File: config.mk
export PLATFORM = asap7
export DESIGN_NAME = mbr_sx_load
export DESIGN_NICKNAME = d
export VERILOG_FILES = /design/src/rtl/mbr_sx_load.sv
export SDC_FILE = /design/constraint.sdc
export NUM_CORES = 1
export LEC_CHECK = 0
export BUFFER_PORTS_ARGS = -buffer_cell BUFx2_ASAP7_75t_R
export CAP_MARGIN = 20
export CORE_MARGIN = 1
export CORE_UTILIZATION = 55
export CORNER = TC
export CTS_BUF_LIST = BUFx2_ASAP7_75t_R BUFx4_ASAP7_75t_R BUFx8_ASAP7_75t_R
export DETAILED_ROUTE_END_ITERATION = 10
export PLACE_DENSITY = 0.83
export SYNTH_ARGS = -nofsm -noshare
export SYNTH_HDL_FRONTEND = slang
export SYNTH_SLANG_ARGS = --single-unit
File: constraint.sdc
# times in ps, capacitances in fF
create_clock -name clk -period 346 [get_ports clk]
set_input_delay 17.3 -clock clk [delete_from_list [all_inputs] [get_ports clk]]
set_output_delay 17.3 -clock clk [all_outputs]
set_load 1 [all_outputs]
File: src/rtl/mbr_sx_load.sv
// Load aligner: issues a word-aligned read, waits for the response under a watchdog,
// and returns the addressed byte/halfword/word sign- or zero-extended to 32 bits.
module mbr_sx_load #(
   parameter int TIMEOUT = 255,
   parameter int CNT_W   = 8
) (
   input  logic        clk,
   input  logic        rst_n,
   input  logic        ld_start,
   input  logic [31:0] ld_addr,
   input  logic [2:0]  ld_size,
   input  logic        mem_rvalid,
   input  logic [31:0] mem_rdata,
   output logic        mem_req,
   output logic [31:0] mem_addr,
   output logic        ld_busy,
   output logic        ld_done,
   output logic [31:0] ld_data,
   output logic        ld_fault,
   output logic [1:0]  ld_fault_code
);

   // state | meaning
   // IDLE  | waiting for ld_start; request checked on capture
   // WAIT  | read outstanding, watchdog counting cycles without mem_rvalid
   // DONE  | one-cycle ld_done pulse, then back to IDLE
   typedef enum logic [1:0] {IDLE, WAIT, DONE} state_t;

   localparam logic [CNT_W-1:0] TC = CNT_W'(TIMEOUT);

   state_t           state;
   logic [31:0]      addr_q;
   logic [2:0]       size_q;
   logic [CNT_W-1:0] cnt;
   logic [CNT_W-1:0] cnt_inc;
   logic             req_fault;
   logic [1:0]       req_code;

   function automatic logic [31:0] extract(input logic [31:0] rdata,
                                           input logic [1:0]  a,
                                           input logic [2:0]  sz);
      logic [7:0]  b;
      logic [15:0] h;
      logic [31:0] r;
      b = rdata[{a, 3'b000} +: 8];
      h = a[1] ? rdata[31:16] : rdata[15:0];
      case (sz[2:1])
         2'b00:   r = sz[0] ? {24'd0, b} : {{24{b[7]}}, b};
         2'b01:   r = sz[0] ? {16'd0, h} : {{16{h[15]}}, h};
         default: r = rdata;
      endcase
      return r;
   endfunction

   // Illegal size outranks misalignment, which outranks the upper-half address check.
   always_comb begin
      req_fault = 1'b0;
      req_code  = 2'b00;
      if (ld_size > 3'b100) begin
         req_fault = 1'b1;
         req_code  = 2'b10;
      end else if ((ld_size[2:1] == 2'b01 && ld_addr[0]) ||
                   (ld_size == 3'b100 && ld_addr[1:0] != 2'b00)) begin
         req_fault = 1'b1;
         req_code  = 2'b01;
      end else if (ld_addr[31]) begin
         req_fault = 1'b1;
         req_code  = 2'b10;
      end
   end

   assign cnt_inc  = cnt + CNT_W'(1);
   assign ld_busy  = (state != IDLE);
   assign mem_addr = (state == WAIT) ? {addr_q[31:2], 2'b00} : 32'd0;

   always_ff @(posedge clk or negedge rst_n) begin
      if (!rst_n) begin
         state         <= IDLE;
         addr_q        <= 32'd0;
         size_q        <= 3'd0;
         cnt           <= '0;
         mem_req       <= 1'b0;
         ld_done       <= 1'b0;
         ld_data       <= 32'd0;
         ld_fault      <= 1'b0;
         ld_fault_code <= 2'b00;
      end else begin
         case (state)
            IDLE: begin
               if (ld_start) begin
                  addr_q <= ld_addr;
                  size_q <= ld_size;
                  if (req_fault) begin
                     state         <= DONE;
                     ld_done       <= 1'b1;
                     ld_data       <= 32'd0;
                     ld_fault      <= 1'b1;
                     ld_fault_code <= req_code;
                  end else begin
                     state   <= WAIT;
                     mem_req <= 1'b1;
                     cnt     <= '0;
                  end
               end
            end
            WAIT: begin
               // Data arriving on the terminal-count cycle still completes the load.
               if (mem_rvalid) begin
                  state         <= DONE;
                  mem_req       <= 1'b0;
                  ld_done       <= 1'b1;
                  ld_data       <= extract(mem_rdata, addr_q[1:0], size_q);
                  ld_fault      <= 1'b0;
                  ld_fault_code <= 2'b00;
               end else if (cnt_inc == TC) begin
                  state         <= DONE;
                  mem_req       <= 1'b0;
                  ld_done       <= 1'b1;
                  ld_data       <= 32'd0;
                  ld_fault      <= 1'b1;
                  ld_fault_code <= 2'b11;
                  cnt           <= cnt_inc;
               end else begin
                  cnt <= cnt_inc;
               end
            end
            DONE: begin
               state   <= IDLE;
               ld_done <= 1'b0;
            end
            default: state <= IDLE;
         endcase
      end
   end

endmodule

Word-level counts from Yosys, hierarchy flattened
Index checks and enable logic that the tools add are counted.
{"block": "word_totals", "input_bits": 71, "rom_bits": 0, "latchBits": 0, "mem_bits_rw": 0, "n_memories": 0, "reg_bits": 82, "output_inout_bits": 70}
{"block": "op_classes", "mux": 42, "div": 0, "magnitude_cmp": 1, "mul": 0, "shifts": 1, "n_eq_ne": 11, "reduce_logical": 15, "addsub": 1, "bitwise_logic": 0}
{"cell": "$mux W32", "n": 7}
{"cell": "$pmux W32 S2", "n": 2}
{"cell": "$shiftx A32 B6 Y8", "n": 1}
{"cell": "$mux W8", "n": 3}
{"cell": "$mux W2", "n": 11}
{"cell": "$mux W16", "n": 1}
{"cell": "$pmux W8 S2", "n": 1}
{"cell": "$reduce_and A4 Y1", "n": 4}
{"cell": "$mux W1", "n": 12}
{"cell": "$add A8 B1 Y8 const B", "n": 1}
{"cell": "$eq A8 B8 Y1 const B", "n": 1}
{"cell": "$ne A2 B2 Y1 const B", "n": 4}
{"cell": "$pmux W2 S2", "n": 2}
{"cell": "$eq A2 B1 Y1 const B", "n": 3}
{"cell": "$reduce_bool A2 Y1", "n": 3}
{"cell": "$logic_not A2 Y1", "n": 2}
{"cell": "$pmux W1 S2", "n": 2}
{"cell": "$reduce_and A2 Y1", "n": 2}
{"cell": "$eq A3 B3 Y1 const B", "n": 1}
{"cell": "$gt A3 B3 Y1 const B", "n": 1}
{"cell": "$ne A3 B2 Y1 const B", "n": 1}
{"cell": "$pmux W1 S3", "n": 1}
{"cell": "$reduce_bool A3 Y1", "n": 1}
{"cell": "$eq A2 B2 Y1 const B", "n": 1}
{"cell": "other kinds (2)", "n": 3}

Longest topological paths before layout
Gate-level depths: netlist (run 1).
{"block": "logic_depth", "depth_word": 8, "mapped_depth": 8, "mapped_depth_nobuf": 6}

Worst setup path after synthesis (run 1)
No wires, ideal clock.
{"block": "synth_path", "path_type": "reg-to-reg", "from": "register cnt[3]", "to": "register ld_fault", "synth_period_minus_slack_ps": 328.0, "t_arrival_ps": 309.1, "setup_ps": 18.9, "setup_slack_ps": 18.0, "stages_incl_launch_ff": 8, "path_buffers": 1, "cell_sequence": "DFFASRHQNx1 > OR5x1 > OR2x2 > AO32x1 > OR4x1 > BUFx6f > INVx5 > OA21x2"}
{"block": "synth_between", "elab_chain_cells": 4}
{"item": "start: declaration", "line": "34", "source": "logic [CNT_W-1:0] cnt;"}
{"item": "start signal: assignment", "line": "122", "source": "cnt <= cnt_inc;"}
{"item": "start signal: assignment", "line": "124", "source": "cnt <= cnt_inc;"}
{"item": "$add A8 B1 Y8", "line": "72", "source": "assign cnt_inc = cnt + CNT_W'(1);"}
{"item": "$eq A8 B8 Y1", "line": "115", "source": "end else if (cnt_inc == TC) begin"}
{"item": "$ne A3 B2 Y1 (no source line)"}
{"item": "$reduce_and A4 Y1 (no source line)"}
{"item": "end signal: assignment", "line": "85", "source": "ld_fault <= 1'b0;"}
{"item": "end signal: assignment", "line": "113", "source": "ld_fault <= 1'b0;"}
{"item": "end signal: assignment", "line": "120", "source": "ld_fault <= 1'b1;"}
{"item": "end: declaration", "line": "19", "source": "output logic ld_fault,"}
No other way between the ends.
A chain may end at the register's enable or synchronous reset.

Worst setup path in the final report (run 1)
{"block": "layout_path", "from": "register cnt[2]", "to": "register ld_fault"}
The elaborated chain is that of the path after synthesis.

==> results of run 1 <==
## flip-flops by register name, summed over array words and instances, names as in the netlist
register / cells
addr_q: 32
cnt: 8
ld_data: 32
ld_done: 1
ld_fault: 1
ld_fault_code: 2
mem_req: 1
size_q: 3
state: 2
## cell families after synthesis
kind of cell	Yosys count
AOI/OAI and AO/OA	157
and+or+nand+nor	141
buffers and inverters	96
DFF	82
other	2
## worst min-delay path: stages
cell,delay [ps]
BUFx2,15
BUFx2,17
BUFx2,17
AO21x1,19
## cell type report
class                      instances  share of cell area (%)
inverter                          59                   2.897
timing repair buffer             272                   22.22
tie                               84                   3.968
clock buffer                       9                  0.9920
sequential                        82                   33.57
tap                               80                   2.519
clock inverter                     7                  0.9132
multi-input combinational        298                   32.92
## where the power goes
group | total, mW | internal [mW] | switching (mW)
Clock | 0.165 | 0.0577 | 0.107
Combinational | 0.843 | 0.401 | 0.443
Sequential | 0.508 | 0.423 | 0.0855
## path summary, 6_finish.rpt
path / slack (ps) / to / start
min in group asynchronous: 13 / ld_data[7] / rst_n
min: 2 / addr_q[18] / ld_addr[18]
min reg2reg: 56 / ld_data[4] / ld_data[4]
max: 3 / ld_fault / cnt[2]
max reg2reg: 3 / ld_fault / cnt[2]
max in group asynchronous: 257 / ld_data[14] / rst_n
## repair_timing
action	4_1_cts	5_1_grt
setup buffers	1	6
hold endpoints to repair	97	3
pin swaps	0	3
gates resized for setup	0	5
hold buffers	102	3
setup endpoints to repair	1	36
## placed cells by master (no fill, tap or decap), drive strengths merged
cell	Yosys	layout
BUF	37	281
DFFASRHQN	82	82
TIEHI	1	82
NOR2	68	68
INV	59	65
AO21	53	53
AO32	33	33
AND2	17	17
AO22	17	17
NAND2	14	14
OR2	14	14
OAI21	12	12
OA21	12	12
OR4	7	7
OR3	7	7
AO221	7	7
OA211	7	7
AOI21	6	6
AND3	5	5
OAI22	4	4
NAND3	4	4
OR5	2	2
AND5	2	2
AO211	2	2
TIELO	1	2
AND4	1	1
OA33	1	1
AOI22	1	1
AOI211	1	1
AO31	1	1
CKINVDC	0	1
## metal layers
metal | GRT usage (%) | up-vias
M1 | - | 2228
M2 | 25.45 | 3182
M3 | 27.24 | 534
M4 | 4.929 | 71
M5 | 3.295 | 0
M6 | 0 | 0
M7 | 0 | -
==> impl_metrics.py, run 1 <==
metrics = {
    "yosys": {
        "synth_area_um2": 67.17,
        "async_flop_share_pct": 100.0,
        "syn_avg_cell_area_um2": 0.1405,
        "yosysMostFrequentCell": "DFFASRHQNx1",
        "syn_inst": 478,
        "ys.warnings.count": 1,
        "synth_seq_cells": 82,
        "synth-seq-area-share_pct": 46.28,
        "yosys.area_share.simple_pct": 19.14,
        "synthTopCellsByArea": "DFFASRHQNx1 46%, NOR2x1 8.9%, AO21x1 6.9%, AO32x1 5.7%, INVx1 3.8%",
        "synth_comb_area_leader": "compound AO/OA/AOI/OAI gates",
        "synth_top_area_cell": "DFFASRHQNx1",
        "synth.distinct_cells": 33,
        "synth_fa_ha_area_share_pct": 0,
        "synth-xor-area-share_pct": 0,
        "synth-compound-area-share_pct": 26.24,
        "synth.top_cell.area_share_pct": 46.28,
        "ys_top_cells_by_count": "82 x DFFASRHQNx1, 68 x NOR2x1, 58 x INVx1",
        "ys.flop_type": "DFFASRHQNx1",
    },
    "placed_design": {
        "dp_slack_ps": 0.8845,
        "placed_area_um2": 82.38,
        "dp.cells": 763,
        "place_hpwl_mm": 1.176,
        "numPortBuffers": 138,
        "gp_congestion": 0.6090,
    },
    "timing": {
        "finalHoldViolCount": 0,
        "slew_headroom_pct": 48.18,
        "worst_pin_slew_ps": 165.8,
        "finalCritPeriodShare_pct": 99.26,
        "fmax_ghz": 2.912,
        "period_minus_slack_ps": 343.5,
        "fin_skew_ps": 4.054,
        "fin_setup_tns_ps": 0,
        "finalWorstSetupSlack_ps": 2.543,
        "setup_viol": 0,
        "holdWs_ps": 2.084,
        "rsz0062_at_grt": "no",
        "maxSlewViolCount": 0,
    },
    "drt": {
        "viasPerCell": 6.751,
        "num_vias": 6015,
        "drc": 0,
        "ant_nets": 0,
        "drt_pass1_iterations": 4,
        "drt_iter0_drc": 212,
        "routedWlPerCell_um": 1.952,
        "m4_length_um": 259,
        "drt-m2-wl_um": 512,
        "routed.top_layer": "M5",
        "postRouteWirelength_mm": 1.739,
        "wl_m3_um": 913,
    },
    "floorplan": {
        "num_rows": 40,
        "die_x_um": 13.05,
        "start_util_pct": 56.46,
        "die-area_um2": 170.3,
        "coreArea_um2": 119.0,
        "chipHeight_um": 13.05,
        "ios": 141,
    },
    "run_status": {
        "status": "finished, final reports clean",
    },
    "clocking": {
        "clk_latency_ps": 64,
        "cts_tree": "built",
        "clk_pin_slew_worst_paths_ps": 28,
        "root_buffer": "BUFx4",
        "cts_max_level": 3,
        "cts.path.max_buffers": 2,
        "cts_sinks": 82,
        "numCtsBuffers": 9,
    },
    "critical_path": {
        "crit_family": "simple AND/OR/NAND/NOR gates",
        "critPathRequiredTime_ps": 394,
        "worstPathMaxFanout": 30,
        "worst-setup-path-type": "flip-flop to flip-flop",
        "start_kind": "flip-flop",
        "end_kind": "flip-flop",
        "cp.depth": 7,
        "crit_chain": "OR5x1, OR2x2, AO32x1, OR4x1, BUFx10, INVx8, OA21x2",
        "cp_slowest_stage_delay_ps": 68,
        "path_buf_inv": 2,
        "reg2regPathDepth": 7,
        "cp_slowest_cell": "DFFASRHQNx1",
        "arrival_ps": 392,
    },
    "final_layout": {
        "nNetsFinal": 877,
        "final_area_um2": 92.60,
        "fill_cells": 563,
        "final_cell_count_no_fill": 891,
        "area_growth_pct": 37.86,
        "drive_gt1_share_pct": 42.29,
        "post-route-util_pct": 77.83,
        "multi_input_area_um2": 30.49,
        "seq_area_um2": 31.08,
        "n_antenna_cell": 0,
    },
    "power": {
        "p_leak_nw": 65.21,
        "ir_drop_uv": 8460,
        "power_density_nw_per_um2": 16380,
        "finalPower_mw": 1.517,
    },
    "hold_path": {
        "hp-class": "primary input to flip-flop",
        "hold_depth": 4,
    },
    "global_routing": {
        "grt_max_degree": 71,
        "grt.overflow.total": 0,
        "grt_pass1_vias": 5678,
        "grt_usage_pct": 12.49,
        "grt_pass1_wl_mm": 2.712,
    },
    "flow_run": {
        "maxCapViolCount": 0,
    },
}
No activity file was read; power rests on OpenSTA's default activity.
==> run 2, diff against run 1 <==
- RECOVER_POWER: not set -> 50
- SKIP_LAST_GASP: not set -> 1
==> run 2 against run 1 <==
Net effect: critical path type unchanged; combinational power about the same; power down 0.19%; largest cell class unchanged; worst setup slack got worse by 2.5 ps.
==> impl_metrics.py, run 2 (same netlist as run 1, synthesis figures left out) <==
metrics = {
    "critical_path": {
        "crit_family": "simple AND/OR/NAND/NOR gates",
        "arrival_ps": 394,
        "end_kind": "flip-flop",
        "r2r_end": "ld_fault",
        "start_kind": "flip-flop",
        "cp_slowest_cell": "DFFASRHQNx1",
        "critPathRequiredTime_ps": 395,
        "reg2regPathDepth": 7,
        "crit_chain": "OR4x1, OR4x1, AO32x1, OR4x1, BUFx10, INVx6, OA21x2",
        "rrSetupSlack_ps": 0.06,
        "cp_slowest_stage_delay_ps": 73,
        "worst-setup-path-type": "flip-flop to flip-flop",
        "path_buf_inv": 2,
        "worstPathMaxFanout": 30,
        "cp_common_cell": "OR4x1",
        "reg2reg_from": "cnt[6]",
    },
    "clocking": {
        "cts_tree": "built",
        "cts_sinks": 82,
        "cts_max_level": 3,
        "numCtsBuffers": 9,
        "root_buffer": "BUFx4",
        "clk_pin_slew_worst_paths_ps": 28,
        "cts.path.max_buffers": 2,
        "clk_latency_ps": 65,
    },
    "floorplan": {
        "die-area_um2": 170.3,
        "num_rows": 40,
        "die_x_um": 13.05,
        "chipHeight_um": 13.05,
        "coreArea_um2": 119.0,
        "start_util_pct": 56.46,
        "ios": 141,
    },
    "final_layout": {
        "final_cell_mix": "245 x BUFx2, 82 x DFFASRHQNx1, 82 x TIEHIx1",
        "area_growth_pct": 37.68,
        "drive_gt1_share_pct": 42.29,
        "top_regs": "addr_q x32, ld_data x32, cnt x8",
        "n_antenna_cell": 0,
        "layout_commonest_cell": "BUFx2",
        "final_area_um2": 92.48,
        "seq_area_um2": 31.08,
        "nNetsFinal": 877,
        "final_cell_count_no_fill": 891,
        "multi_input_area_um2": 30.49,
        "fill_cells": 565,
    },
    "placed_design": {
        "dp.cells": 763,
        "numPortBuffers": 138,
        "placed_area_um2": 82.38,
        "gp_congestion": 0.6090,
        "place_hpwl_mm": 1.176,
        "dp_slack_ps": 0.8845,
    },
    "power": {
        "p_leak_nw": 64.99,
        "power_density_nw_per_um2": 16370,
        "ir_drop_uv": 8462,
    },
    "hold_path": {
        "hold_depth": 4,
        "hold_start": "ld_addr[18]",
        "hp-class": "primary input to flip-flop",
        "hold_path_end": "addr_q[18]",
    },
    "timing": {
        "slew_headroom_pct": 48.18,
        "finalHoldViolCount": 0,
        "setup_viol": 0,
        "rsz0062_at_grt": "yes",
        "period_minus_slack_ps": 345.9,
        "finalCritPeriodShare_pct": 99.98,
        "worst_pin_slew_ps": 165.8,
        "fmax_ghz": 2.891,
        "fin_skew_ps": 4.179,
        "maxSlewViolCount": 0,
        "finalWorstSetupSlack_ps": 0.05743,
    },
    "drt": {
        "drc": 0,
        "routedWlPerCell_um": 1.945,
        "num_vias": 5964,
        "drt_iter0_drc": 211,
        "viasPerCell": 6.694,
        "postRouteWirelength_mm": 1.733,
        "drt_pass1_iterations": 6,
        "ant_nets": 0,
    },
    "global_routing": {
        "grt.overflow.total": 0,
        "grt_usage_pct": 12.49,
        "grt_max_degree": 71,
        "grt_pass1_wl_mm": 2.712,
        "grt_pass1_vias": 5678,
    },
    "run_status": {
        "status": "finished, final reports clean",
    },
    "flow_run": {
        "maxCapViolCount": 0,
    },
}
## run 2: cell count changes in the layout (fill, tap and decap cells not counted)
cell	before	now
BUFx3	24	23
INVx8	1	0
BUFx6f	3	2
INVx6	1	2
BUFx2	243	245
## run 2: tightest hold or removal path, cell delays in order
cell	delay (ps)
BUFx2	15
BUFx2	17
BUFx2	17
AO21x1	19
## run 2: routing by layer
metal | GRT usage, % | up-vias | routed length (µm)
M7 | 0 | - | 0
M1 | - | 2228 | -
M5 | 3.295 | 0 | 54
M6 | 0 | 0 | 0
M2 | 25.45 | 3145 | 503
M3 | 27.24 | 515 | 913
M4 | 4.929 | 76 | 262
## run 2: power breakdown
group | internal, mW | switching, mW | leakage, nW | total, mW
Combinational | 0.400 | 0.441 | 50.1 | 0.840
Sequential | 0.423 | 0.0854 | 13.1 | 0.508
Clock | 0.0577 | 0.108 | 1.83 | 0.165
Total | 0.880 | 0.634 | 65.0 | 1.51
## run 2: cell type report
class | instances | area share, %
repair buffers | 272 | 22.15
tie cells | 84 | 3.973
multi-input cells | 298 | 32.97
clock inverters | 7 | 0.9144
clock buffers | 9 | 0.9932
inverters | 59 | 2.869
well taps | 80 | 2.522
flip-flops and latches | 82 | 33.61
## run 2: worst max-delay path by stage
stage / to / cells past startpoint / startpoint / slack (ps)
after floorplan: ld_fault / 7 / cnt[3] / 18
after global placement: ld_fault / 7 / cnt[2] / 9
after detailed placement: ld_fault / 7 / cnt[2] / 0.9
after CTS: ld_fault / 7 / cnt[3] / 3
after global routing: ld_fault / 7 / cnt[6] / -2
final: ld_fault / 7 / cnt[6] / 0.06
## run 2: what timing repair did
item,CTS,global route
hold endpoints to repair,97,3
gates resized for setup,0,4
hold buffers,102,3
endpoints found under the setup margin,1,36
gates cloned,0,0
setup buffers,1,6
pin swaps,0,2
## run 2: stage by stage
stage	hold WS, ps	util [%]	setup TNS (ps)	power [mW]
after floorplan	-3.863	-	0	1.139
after global placement	41.78	69.24	0	1.297
after detailed placement	42.15	69.24	0	1.311
after CTS	0.3100	77.05	0	1.493
after global routing	0.01193	77.73	-1.689	1.568
final	2.092	77.73	0	1.514
==> run 3, diff against run 2 <==
- MAX_ROUTING_LAYER: not set -> M5
==> run 3 against run 2 <==
Net effect: maximum frequency up 0.33%; cell count down 0.11%; count of clock-buffer cells in the layout unchanged; via count down 0.13%; sequential share of layout area up 0.19 points; critical endpoint unchanged.
==> impl_metrics.py, run 3 (same netlist as run 1, synthesis figures left out) <==
metrics = {
    "clocking": {
        "clk_latency_ps": 64,
        "cts_max_level": 3,
        "cts_sinks": 82,
        "clk_pin_slew_worst_paths_ps": 26,
        "cts_tree": "built",
        "root_buffer": "BUFx4",
        "cts.path.max_buffers": 2,
        "numCtsBuffers": 9,
    },
    "placed_design": {
        "place_hpwl_mm": 1.172,
        "numPortBuffers": 138,
        "gp_congestion": 0.6801,
        "dp_slack_ps": 0.8759,
        "placed_area_um2": 82.38,
    },
    "timing": {
        "period_minus_slack_ps": 344.8,
        "finalWorstSetupSlack_ps": 1.198,
        "maxSlewViolCount": 0,
        "fin_skew_ps": 3.873,
        "worst_pin_slew_ps": 189.3,
        "fmax_ghz": 2.900,
        "setup_viol": 0,
        "rsz0062_at_grt": "yes",
        "slew_headroom_pct": 40.84,
        "finalCritPeriodShare_pct": 99.65,
        "holdWs_ps": 2.925,
        "finalHoldViolCount": 0,
    },
    "floorplan": {
        "coreArea_um2": 119.0,
        "chipHeight_um": 13.05,
        "die-area_um2": 170.3,
        "die_x_um": 13.05,
        "num_rows": 40,
        "ios": 141,
        "start_util_pct": 56.46,
    },
    "drt": {
        "m4_length_um": 244,
        "ant_nets": 0,
        "drc": 0,
        "num_vias": 5956,
        "routedWlPerCell_um": 1.949,
        "viasPerCell": 6.692,
        "drt-m2-wl_um": 542,
        "drt_iter0_drc": 276,
        "wl_m3_um": 889,
        "drt_pass1_iterations": 4,
        "postRouteWirelength_mm": 1.735,
    },
    "run_status": {
        "status": "finished, final reports clean",
    },
    "power": {
        "power.switching_mw": 0.6277,
        "clock_power_share_pct": 10.5,
        "internal-power_mw": 0.8729,
        "finalPower_mw": 1.501,
        "ir_drop_uv": 8516,
        "seqPwrFrac_pct": 33.8,
        "combinationalPowerShare_pct": 55.7,
        "switching_share_pct": 41.83,
        "p_leak_nw": 64.29,
        "power_density_nw_per_um2": 16320,
    },
    "critical_path": {
        "start_kind": "flip-flop",
        "worstPathMaxFanout": 30,
        "end_kind": "flip-flop",
        "cp-endpoint": "ld_fault",
        "rrSetupSlack_ps": 1,
        "crit_start": "cnt[2]",
        "arrival_ps": 393,
        "r2r_end": "ld_fault",
        "worst-setup-path-type": "flip-flop to flip-flop",
        "reg2regPathDepth": 7,
        "critPathRequiredTime_ps": 394,
        "reg2reg_from": "cnt[2]",
    },
    "final_layout": {
        "nNetsFinal": 876,
        "top_regs": "addr_q x32, ld_data x32, cnt x8",
        "n_antenna_cell": 0,
        "final_cell_mix": "246 x BUFx2, 82 x DFFASRHQNx1, 82 x TIEHIx1",
        "drive_gt1_share_pct": 42.22,
        "layout_commonest_cell": "BUFx2",
        "area_growth_pct": 36.90,
        "fill_cells": 549,
        "final_area_um2": 91.96,
    },
    "hold_path": {
        "hold_start": "mem_rdata[26]",
        "hp-class": "primary input to flip-flop",
    },
    "global_routing": {
        "use_m4_pct": 4.571,
        "use_m3_pct": 26.31,
        "grt_max_degree": 71,
        "top_usage_layer": "M2",
        "grt.overflow.total": 0,
        "grt_pass1_wl_mm": 2.709,
        "grt_usage_pct": 16.28,
        "m2_usage_pct": 27.17,
        "grt_pass1_vias": 5720,
    },
    "flow_run": {
        "maxCapViolCount": 0,
    },
}
-- run 3: cell count changes in the layout (fill, tap and decap cells not counted), sizes merged --
cell,delta
BUF,-1
INV,+1
CKINVDC,-1
-- run 3: worst min-delay path by stage --
stage | slack, ps | depth (start not counted) | end
final | 3 | 3 | ld_data[26]
after global routing | 0.05 | 3 | ld_data[26]
after CTS | 0.06 | 3 | ld_data[24]
after detailed placement | 42 | 2 | addr_q[30]
after global placement | 42 | 2 | addr_q[30]
after floorplan | -4 | 0 | addr_q[0]
-- run 3: power groups by stage --
| stage | Sequential [mW] | Combinational, mW | Clock (mW) |
|---|---|---|---|
| 2_1_floorplan | 0.506 | 0.633 | 0 |
| 3_3_place_gp | 0.516 | 0.782 | 0 |
| 3_5_place_dp | 0.518 | 0.793 | 0 |
| 4_1_cts | 0.510 | 0.817 | 0.157 |
| 5_1_grt | 0.513 | 0.872 | 0.167 |
| 6_report | 0.507 | 0.836 | 0.158 |
-- run 3: area by class of cell --
type / count / area, µm² / share of cell area [%]
multi-input combinational: 298 / 30.49 / 33.15
tap: 80 / 2.333 / 2.537
clock inverter: 7 / 0.5395 / 0.5866
tie: 84 / 3.674 / 3.996
timing repair buffer: 271 / 20.27 / 22.04
inverter: 59 / 2.654 / 2.886
clock buffer: 9 / 0.9185 / 0.9989
sequential: 82 / 31.08 / 33.80
-- run 3: repair_timing --
action | in CTS | in global routing
resized for setup | 0 | 3
hold endpoints to repair | 94 | 6
pin swaps | 0 | 1
hold buffers | 100 | 6
endpoints found under the setup margin | 1 | 31
setup buffers | 1 | 4
-- run 3: stage by stage --
step                      instances  utilization [%]  TNS, ps
after detailed placement        763            69.24        0
final                           890            77.29        0
after global routing            890            77.29   -3.950
after global placement          763            69.24        0
after floorplan                 560                -        0
after CTS                       880            76.67        0
-- run 3: layer usage --
layer	vias to the layer above	share of wire, %
M7	-	0
M6	0	0
M5	0	3.4
M4	79	14
M3	505	51
M2	3146	31
M1	2226	-
-- run 3: critical path, stage by stage, from the launching register on --
cell         delay (ps)
DFFASRHQNx1          68
OR5x1                60
OR2x2                35
AO32x1               38
OR4x1                42
BUFx6f               29
INVx6                21
OA21x2               25
